--- src/rtl/inst_mem_loader.sv ---
// Instruction store ahead of the control unit: cleared, then loaded through a
// valid/ready port, then read at the PC address while run is high.
module inst_mem_loader #(
   parameter int DEPTH  = 8,
   parameter int DATA_W = 12,
   parameter int ADDR_W = 3
) (
   input  logic              clk,
   input  logic              reset,
   input  logic              load_start,
   input  logic              load_done,
   input  logic              wr_valid,
   input  logic [DATA_W-1:0] wr_data,
   output logic              wr_ready,
   input  logic [ADDR_W-1:0] addr,
   output logic [DATA_W-1:0] inst,
   output logic              run,
   output logic              past_end,
   output logic [ADDR_W:0]   prog_len,
   output logic              wr_reject
);
   typedef enum logic [1:0] {IDLE, CLEAR, LOAD, RUN} state_t;

   localparam logic [ADDR_W:0]   FULL = (ADDR_W+1)'(DEPTH);
   localparam logic [ADDR_W-1:0] LAST = ADDR_W'(DEPTH-1);

   state_t            state;
   logic [DATA_W-1:0] mem [DEPTH];
   logic [ADDR_W-1:0] clr_ptr;
   logic [ADDR_W-1:0] wr_ptr;

   logic              xfer;
   logic [ADDR_W:0]   len_nxt;
   logic              in_range;

   assign xfer     = wr_valid & wr_ready & (state == LOAD);
   assign len_nxt  = prog_len + {{ADDR_W{1'b0}}, xfer};
   assign in_range = {1'b0, addr} < prog_len;

   always_ff @(posedge clk or negedge reset) begin
      if (!reset) begin
         state     <= IDLE;
         clr_ptr   <= '0;
         wr_ptr    <= '0;
         prog_len  <= '0;
         inst      <= '0;
         wr_ready  <= 1'b0;
         run       <= 1'b0;
         past_end  <= 1'b0;
         wr_reject <= 1'b0;
         for (int i = 0; i < DEPTH; i++) mem[i] <= '0;
      end else begin
         // Sticky; the clears on entry into CLEAR below take precedence.
         if (wr_valid && state != LOAD) wr_reject <= 1'b1;

         case (state)
            IDLE: begin
               inst     <= '0;
               past_end <= 1'b0;
               if (load_start) begin
                  state     <= CLEAR;
                  clr_ptr   <= '0;
                  prog_len  <= '0;
                  wr_reject <= 1'b0;
               end
            end

            CLEAR: begin
               inst         <= '0;
               past_end     <= 1'b0;
               mem[clr_ptr] <= '0;
               clr_ptr      <= clr_ptr + 1'b1;
               if (clr_ptr == LAST) begin
                  state    <= LOAD;
                  wr_ptr   <= '0;
                  wr_ready <= 1'b1;
               end
            end

            LOAD: begin
               inst     <= '0;
               past_end <= 1'b0;
               if (xfer) begin
                  mem[wr_ptr] <= wr_data;
                  wr_ptr      <= wr_ptr + 1'b1;
                  prog_len    <= len_nxt;
               end
               // Full is judged on the count, so wr_ptr never wraps onto entry 0.
               if (len_nxt == FULL || (load_done && len_nxt != '0)) begin
                  state    <= RUN;
                  run      <= 1'b1;
                  wr_ready <= 1'b0;
               end else if (load_done) begin
                  state    <= IDLE;
                  wr_ready <= 1'b0;
               end
            end

            RUN: begin
               if (load_start) begin
                  state     <= CLEAR;
                  run       <= 1'b0;
                  inst      <= '0;
                  past_end  <= 1'b0;
                  prog_len  <= '0;
                  clr_ptr   <= '0;
                  wr_reject <= 1'b0;
               end else begin
                  inst     <= in_range ? mem[addr] : '0;
                  past_end <= !in_range;
               end
            end

            default: begin
               state    <= IDLE;
               run      <= 1'b0;
               wr_ready <= 1'b0;
            end
         endcase
      end
   end

endmodule

--- config.mk ---
export PLATFORM = asap7
export DESIGN_NAME = inst_mem_loader
export DESIGN_NICKNAME = d
export VERILOG_FILES = /design/src/rtl/inst_mem_loader.sv
export SDC_FILE = /design/constraint.sdc
export NUM_CORES = 1
export LEC_CHECK = 0
export ABC_AREA = 1
export BUFFER_PORTS_ARGS = -buffer_cell BUFx2_ASAP7_75t_R
export CORE_MARGIN = 2
export CORE_UTILIZATION = 40
export CORNER = TC
export CTS_CLUSTER_DIAMETER = 40
export DETAILED_ROUTE_END_ITERATION = 8
export PLACE_DENSITY = 0.55
export SLEW_MARGIN = 40
export SYNTH_ARGS = -nofsm -noshare
export SYNTH_HDL_FRONTEND = slang
export SYNTH_SLANG_ARGS = --single-unit
--- constraint.sdc ---
# times in ps, capacitances in fF
create_clock -name clk -period 530 [get_ports clk]
set_input_delay 159 -clock clk [delete_from_list [all_inputs] [get_ports clk]]
set_output_delay 159 -clock clk [all_outputs]
set_load 0.5 [all_outputs]
# --- Word level (Yosys, flattened, before mapping) ---
# Index checks and enable logic that the tools add are counted.
classes:
  add_sub_neg: 3
  n_reduce_logical: 21
  div: 0
  muxes: 38
  n_shift: 0
  eq_ne: 12
  order_cmp: 6
  n_mul: 0
  n_bitwise: 7
op_table:
  columns: ["cell", "n"]
  rows:
  - ["$pmux 96 s2", 1]
  - ["$and 96x96->96", 1]
  - ["$bwmux 96", 1]
  - ["$mux 96", 1]
  - ["$not 96->96", 1]
  - ["$demux 12 s3", 2]
  - ["$mux 12", 6]
  - ["$bmux 12 s3", 1]
  - ["$pmux 12 s2", 1]
  - ["$reduce_and 3->1", 5]
  - ["$ge 4x4->1 const B", 3]
  - ["$not 3->4", 3]
  - ["$pmux 3 s2", 2]
  - ["$mux 1", 9]
  - ["$mux 3", 3]
  - ["$lt 4x1->1 const B", 2]
  - ["$mux 2", 4]
  - ["$mux 4", 2]
  - ["$ne 2x2->1 const B", 4]
  - ["$pmux 4 s2", 1]
  - ["$reduce_bool 2->1", 4]
  - ["$add 3x1->3 const B", 2]
  - ["$pmux 1 s2", 3]
  - ["$pmux 2 s3", 1]
  - ["17 further kinds", 24]
word_totals:
  elab_cells: 104
  n_memories: 0
  mem_bits_rw: 0
  reg_bits: 124
  latchBits: 0
  mem_bits_ro: 0

# --- Depth between registers and ports, before layout ---
# Gate-level depths: netlist (run 1).
logic_depth:
  word_depth: 8
  ltp_mapped: 11

# --- Worst setup path after synthesis (run 1) ---
# No wires, ideal clock.
synth_path:
  kind: "input port to flip-flop"
  from: "input wr_valid"
  to: "register wr_ready"
  setup_slack_ps: 146.3
  arrival_time_ps: 355.1
  path_buffers: 1
  stages: 11
  setup_ps: 28.6
  path_cell_list: "INVx1 -> NOR2x1 -> AND2x4 -> BUFx12f -> AOI21x1 -> OAI21x1 -> INVx2 -> NAND2x2 -> OAI21x1 -> AND2x4 -> OAI21x1"
synth_between:
  elab_chain_len: 8
synth_rtl:
  columns: ["element", "line_no", "rtl"]
  rows:
  - ["from (decl)", "12", "input logic wr_valid,"]
  - ["$and 1x1->1 (*) (2 in series)", "36", "assign xfer = wr_valid & wr_ready & (state == LOAD);"]
  - ["$add 4x1->4 (*)", "37", "assign len_nxt = prog_len + {{ADDR_W{1'b0}}, xfer};"]
  - ["$reduce_bool 4->1", "89", "if (len_nxt == FULL || (load_done && len_nxt != '0)) begin"]
  - ["$logic_and 1x1->1", "89", null]
  - ["$logic_or 1x1->1 (*)", "89", null]
  - ["$ne 3x2->1 (no line) or $mux 1 (tied branches)", null, null]
  - ["$reduce_and 3->1 (no line) or $pmux 1 s2 (tied branches)", null, null]
  - ["to (signal assigned)", "92", "wr_ready <= 1'b0;"]
  - ["to (signal assigned)", "95", "wr_ready <= 1'b0;"]
  - ["to (signal assigned)", "117", "wr_ready <= 1'b0;"]
  - ["to (decl)", "14", "output logic wr_ready,"]
# Mark *: on every way between the ends. The rest lies on a longest branch, timed or not.
# A chain may end at the register's enable or synchronous reset.

# --- Worst setup path in the final report (run 1) ---
layout_path:
  from: "register prog_len[1]"
  to: "output prog_len[1]"
layout_rtl:
  columns: ["element", "line_no", "rtl"]
  rows:
  - ["from (decl)", "19", "output logic [ADDR_W:0] prog_len,"]
  - ["from (signal assigned)", "86", "prog_len <= len_nxt;"]
# No word-level cell between the ends.

==> results of run 1 <==
[cells in the mapped netlist (all sizes together)]
cell	n	area, um2
NOR2	17	1.60
INV	141	6.28
AOI22	3	0.437
XOR2	3	0.481
NOR3	2	0.321
NAND2	101	8.89
OA21	26	2.65
AND2	5	0.554
AO32	122	14.2
AOI21	19	2.22
AO221	1	0.146
OR3	9	0.787
BUF	46	3.63
OAI21	7	0.816
DFFASRHQN	124	47.0
AO21	19	1.66
AO22	3	0.394
TIEHI	1	0.0437
AND3	9	0.787
NAND3	2	0.321
[metrics by stage]
stage,hold WS (ps),utilization [%],std cells,power (mW)
2_1_floorplan,55.0,-,783,0.734
3_3_place_gp,57.0,45.4,897,0.788
3_5_place_dp,58.7,45.7,899,0.796
4_1_cts,58.5,47.9,929,1.09
5_1_grt,59.7,47.9,929,1.13
6_report,57.5,47.9,929,1.09
[worst paths after layout]
kind / startpoint / to / slack [ps]
setup / recovery: prog_len[1] / prog_len[1] / 144
hold / removal: run / run / 58
setup reg to reg: state[0] / mem[78] / 172
hold reg to reg: run / run / 58
max in group asynchronous: reset / mem[94] / 316
min in group asynchronous: reset / inst[5] / 68
[where the power goes]
part / leakage [nW] / total [mW] / switching (mW) / internal [mW]
registers: 18.8 / 0.389 / 0.0586 / 0.331
logic: 39.7 / 0.405 / 0.253 / 0.152
clock network: 7.38 / 0.298 / 0.111 / 0.187
[sequential cells by signal, summed over array words and instances, names as in the netlist]
signal and cells:
wr_ptr 3, wr_reject 1, run 1, prog_len 4, past_end 1, inst 12
wr_ready 1, state 2, mem 96, clr_ptr 3
[area by class of cell]
type / instances / area, um2
Clock buffer: 26 / 4.83
Fill cell: 1169 / 117
Inverter: 141 / 6.30
Clock inverter: 4 / 0.306
Sequential cell: 124 / 47.0
Multi-Input combinational cell: 348 / 36.3
Tie cell: 124 / 5.42
Timing Repair Buffer: 52 / 4.64
Tap cell: 110 / 3.21
[worst reg2reg max path, stage by stage, from the launching register on]
cell and delay, ps:
DFFASRHQNx1 78, INVx4 22, NOR2x2 19, BUFx3 63
AO21x1 52, AO21x1 59, AO32x1 55
[metal layers]
metal	vias to the layer above	track usage [%]	routed length (um)
M1	2447	-	-
M2	3968	17.8	887
M3	444	15.6	1170
M4	37	2.01	199
M5	0	1.34	44
M6	0	0	0
M7	-	0	0
[cells by family (layout without fill, tap and decap cells)]
| family | Yosys count | in the layout |
|---|---|---|
| compound gates | 200 | 200 |
| buf+inv | 187 | 223 |
| simple gates | 145 | 145 |
| other cells | 1 | 124 |
| xor+xnor | 3 | 3 |
| flops | 124 | 124 |
==> results.md, run 1 <==
* Die height at 19.3 um
* Share of layout cells above drive strength 1 at between 10% and 20%
* H-tree Lvls at 4
* Worst-path clk slew at around 15 ps
* Buf/Inv on CP at 2
* Post-synthesis xor/xnor area fraction at less than 1%
* Detail Route Antenna Nets at 0
* Yosys warns at 1
* Vias in the first global route at around 6200
* Site Rows at between 50 and 60
* Crit path kind: flip-flop to primary output
* CP max FO at 5
* Hold WC Path Type: flip-flop to flip-flop
* Finished Cell Area at 108 um2
* RSZ-0062 raised after global routing: false
* Leading cell types in the layout, fill and taps excluded: 135 x INVx1, 124 x DFFASRHQNx1, 124 x TIEHIx1
* Setup violators final at 0
* Final Hold Violating Endpoints at 0
* Top Family by Delay on Critical Path: flip-flops
* Power Density at between 10000 and 15000 nW/um2
* Max Slew Vio Count at 0
* Worst hold stages at 1
* Post-Syn Area at 93.3 um2
* Core footprint at approximately 230 um2
* Least-Margin Pin Slew at about 180 ps
* Setup bufs post-CTS at 0
* Commonest non-fill, non-tap cell in the layout: INVx1
* Final period util at between 70 and 80%
* Antenna diodes at 0
* Max Fclk at between 2 and 3 GHz
* Root buf cell: BUFx4
* Avg Cell Area, Syn at about 0.14 um2
* Hold_buf cts at 0
* Library cells used by synthesis at 29
* Clock Path Buffers at 2
* Routed WL at approximately 2300 um
* Post-Synthesis Cells at 660
* Die area at between 300 and 400 um2
* Initial Utilization at between 40 and 50%
* # IOs at 40
* Crit. End Element: primary output
* Largest net degree at the start of global routing at 60
* CP arrival at 227 ps
* Die Wd at 19.3 um
* CTS tree: built
* Startpoint class of the critical path: flip-flop
* Crit-path slowest cell: DFFASRHQNx1
* GPL Wtd Cong at 0.560
* Fin crit period at approximately 390 ps
* IR drop worst, VDD at about 2.8 mV
* Port Buffers at 39
* Setup WS pre-CTS at 105 ps
* Nets@finish at a little over 800
* DR vias/cell at 7.42
* Fraction of the mapped netlist area in compound gates at 24.2%
* Resized cells post-CTS at 0
* Critical path cell sequence: INVx1, BUFx2
* Post-route DRC violation count at 0
* Area Growth Syn to Fin at 15.8%
* Grt total ovfl at 0
* Req. time, crit path at ~370 ps
* Simple-gate area share of the yosys netlist at between 10% and 20%
* Stages on worst setup path at 2
* Reg2reg path depth at 6
* Headroom to the max-slew limit at a little over two fifths
* Sink Count at roughly 120
* Cts bufs inserted at 17
* Final WS setup at roughly 140 ps
* DP HPWL at around 1500 um
* Global-route wire length before repair at approximately 3500 um
* Critical Path Max Stage Delay at ~80 ps
* Adder-cell share of the synthesized area at 0%
* Total number of vias at between 6000 and 7000
* Drt wl/cell at about 2.5 um
* Main combinational cell family by area after synthesis: compound AO/OA/AOI/OAI gates
* Total Neg Setup Slack at 0 ps
* Total global routing track utilization at 7.56%
* Area post-placement at a little over 100 um2
* Worst-skew pair later-pin latency at 83 ps
* Max-cap violations at 0
* DRT Pass-1 Iters at 4
* Outcome: finished clean
* Iter 0 DRT Violations at 234
* Seq cells post-synth at about 120
* Clk_skew at around 5.5 ps
* Post-synthesis sequential area ratio at between 50% and 60%
* Leakage Power at roughly 66 nW
(Power assumes the default switching activity.)
==> run 2, diff against run 1 <==
--- a/config.mk
+++ b/config.mk
@@ -12,7 +12,7 @@
 export CORNER = TC
 export CTS_CLUSTER_DIAMETER = 40
 export DETAILED_ROUTE_END_ITERATION = 8
-export PLACE_DENSITY = 0.55
+export PLACE_DENSITY = 0.57
 export SLEW_MARGIN = 40
 export SYNTH_ARGS = -nofsm -noshare
 export SYNTH_HDL_FRONTEND = slang
==> constraint.sdc (replaced) <==
# times in ps, capacitances in fF
create_clock -name clk -period 340 [get_ports clk]
set_input_delay 102 -clock clk [delete_from_list [all_inputs] [get_ports clk]]
set_output_delay 102 -clock clk [all_outputs]
set_load 0.5 [all_outputs]
==> run 2 against run 1 <==
  * Sequential share of layout area shrank 1.1 points
  * Sequential power grew 56%
  * Clock skew shrank 0.53 ps
  * Highest routed layer is now M7
==> results.md, run 2 (synthesis gave the netlist of run 1 again) <==
* Outcome: finished clean (unchanged)
* # IOs at 40 (unchanged)
* Root buf cell: BUFx4 (unchanged)
* Antenna diodes at 0 (unchanged)
* Placed insts at 927 (was 899)
* Final period util at slightly below 100%
* DP HPWL at 1510 um (was 1520 um)
* Max Slew Vio Count at 0 (unchanged)
* Routed WL at 2370 um (was 2310 um)
* DR vias/cell at 7.48 (was 7.42)
* Clk_skew at 5.02 ps (was 5.55 ps)
* Leakage Power at 71.2 nW (was 65.9 nW)
* Leading cell types in the layout, fill and taps excluded: 135 x INVx1, 124 x DFFASRHQNx1, 124 x TIEHIx1 (unchanged)
* Headroom to the max-slew limit at 53.7% (was 42.7%)
* Clock Path Buffers at 2 (unchanged)
* Drt wl/cell at 2.48 um (about the same)
* Resized cells post-CTS at 0 (unchanged)
* Total number of vias at 7154 (was 6896)
* Cts bufs inserted at 17 (unchanged)
* Area Growth Syn to Fin at 18.7% (was 15.8%)
* CTS tree: built (unchanged)
* Max Fclk at ~3.0 GHz
* Fin Hold WS at 30.3 ps (was 57.5 ps)
* Setup violators final at 0 (unchanged)
* Number of fill cells at 1194 (was 1169)
* Worst-skew pair later-pin latency at 84 ps (was 83 ps)
* Hold_buf cts at 0 (unchanged)
* Initial Utilization at 41.4% (unchanged)
* Register Area at 47.0 um2 (unchanged)
* Port Buffers at 39 (unchanged)
* Fin crit period at between 300 and 400 ps
* Final Hold Violating Endpoints at 0 (unchanged)
* Least-Margin Pin Slew at 148 ps (was 183 ps)
* Die area at 371 um2 (unchanged)
* Power Density at 16100 nW/um2 (was 10100 nW/um2)
* Global-route wire length before repair at 3590 um (was 3520 um)
* Max reg flops at 96 (unchanged)
* Die height at 19.3 um (unchanged)
* CP arrival at 227 ps (about the same)
* Site Rows at 55 (unchanged)
* Commonest non-fill, non-tap cell in the layout: INVx1 (unchanged)
* CP max FO at 5 (unchanged)
* Area of the multi-input gates at 36.3 um2 (unchanged)
* Total global routing track utilization at 7.78% (was 7.56%)
* Crit path kind: flip-flop to primary output (unchanged)
* Worst-path clk slew at 14 ps (was 15 ps)
* IR drop worst, VDD at 5.66 mV (was 2.78 mV)
* RSZ-0062 raised after global routing: false (unchanged)
* Req. time, crit path at 238 ps (was 371 ps)
* Top reg by flops: mem (unchanged)
* Non-filler cells, final at 957 (was 929)
* Max-cap violations at 0 (unchanged)
* Vias in the first global route at 6499 (was 6233)
* Hold WC Path Type: input port to async pin (was flip-flop to flip-flop)
* Post-route DRC violation count at 0 (unchanged)
* DRT Pass-1 Iters at 4 (unchanged)
* Detail Route Antenna Nets at 0 (unchanged)
* Largest registers: mem: 96 flops, inst: 12 flops, prog_len: 4 flops (unchanged)
* Nets@finish at 856 (was 828)
* Crit. End Element: primary output (unchanged)
* Core Util, Final at 49.1% (was 47.9%)
* Setup bufs post-CTS at 0 (unchanged)
* Die Wd at 19.3 um (unchanged)
* Grt total ovfl at 0 (unchanged)
* Share of layout cells above drive strength 1 at 18.1% (was 15.3%)
* GPL Wtd Cong at 0.588 (was 0.560)
* Startpoint class of the critical path: flip-flop (unchanged)
* Largest net degree at the start of global routing at 40 (was 60)
* H-tree Lvls at 4 (unchanged)
* Iter 0 DRT Violations at 272 (was 234)
* Sink Count at 124 (unchanged)
* Core footprint at 225 um2 (unchanged)
run 2: through the flow:
stage               power [mW]  setup TNS (ps)  cell area, um2  worst slack (ps)
finish                    1.78               0             111              11.0
detailed placement        1.32           -28.0             106             -11.3
floorplan                 1.14               0            98.6              13.3
global placement          1.31           -11.1             106             -6.54
CTS                       1.78               0             111              8.51
global route              1.84               0             111              2.63
run 2: path summary, 6_finish.rpt:
path,slack [ps],cells past startpoint,start,to
setup / recovery,11,2,prog_len[1],prog_len[1]
hold / removal,30,1,reset,wr_reject
setup reg to reg,15,9,state[0],wr_ready
hold reg to reg,58,1,run,run
max in group asynchronous,200,2,reset,mem[70]
min in group clk,53,2,wr_data[3],mem[87]
run 2: critical path: stages (launching register included):
cell         delay, ps
DFFASRHQNx1         79
INVx1               37
BUFx2               27
run 2: layout make-up:
class | count | share of cell area [%]
Timing Repair Buffer | 80 | 6.61
Tie cell | 124 | 4.90
Tap cell | 110 | 2.90
Clock buffer | 26 | 4.36
Clock inverter | 4 | 0.277
Inverter | 141 | 5.69
Sequential cell | 124 | 42.5
Multi-Input combinational cell | 348 | 32.8
run 2: routing by layer:
| metal | vias up | track usage, % | share of wire [%] | wire [um] |
|---|---|---|---|---|
| M7 | - | 0.306 | 0.38 | 9 |
| M6 | 6 | 0.0659 | 0.084 | 2 |
| M5 | 7 | 1.97 | 2.4 | 57 |
| M4 | 67 | 2.18 | 11 | 263 |
| M3 | 537 | 16.4 | 52 | 1220 |
| M2 | 4034 | 17.1 | 34 | 815 |
| M1 | 2503 | - | - | - |
run 2: where the power goes:
part / internal, mW / switching (mW) / total (mW)
Clock: 0.291 / 0.172 / 0.463
Combinational: 0.297 / 0.413 / 0.711
Sequential: 0.516 / 0.0903 / 0.606
Total: 1.10 / 0.676 / 1.78
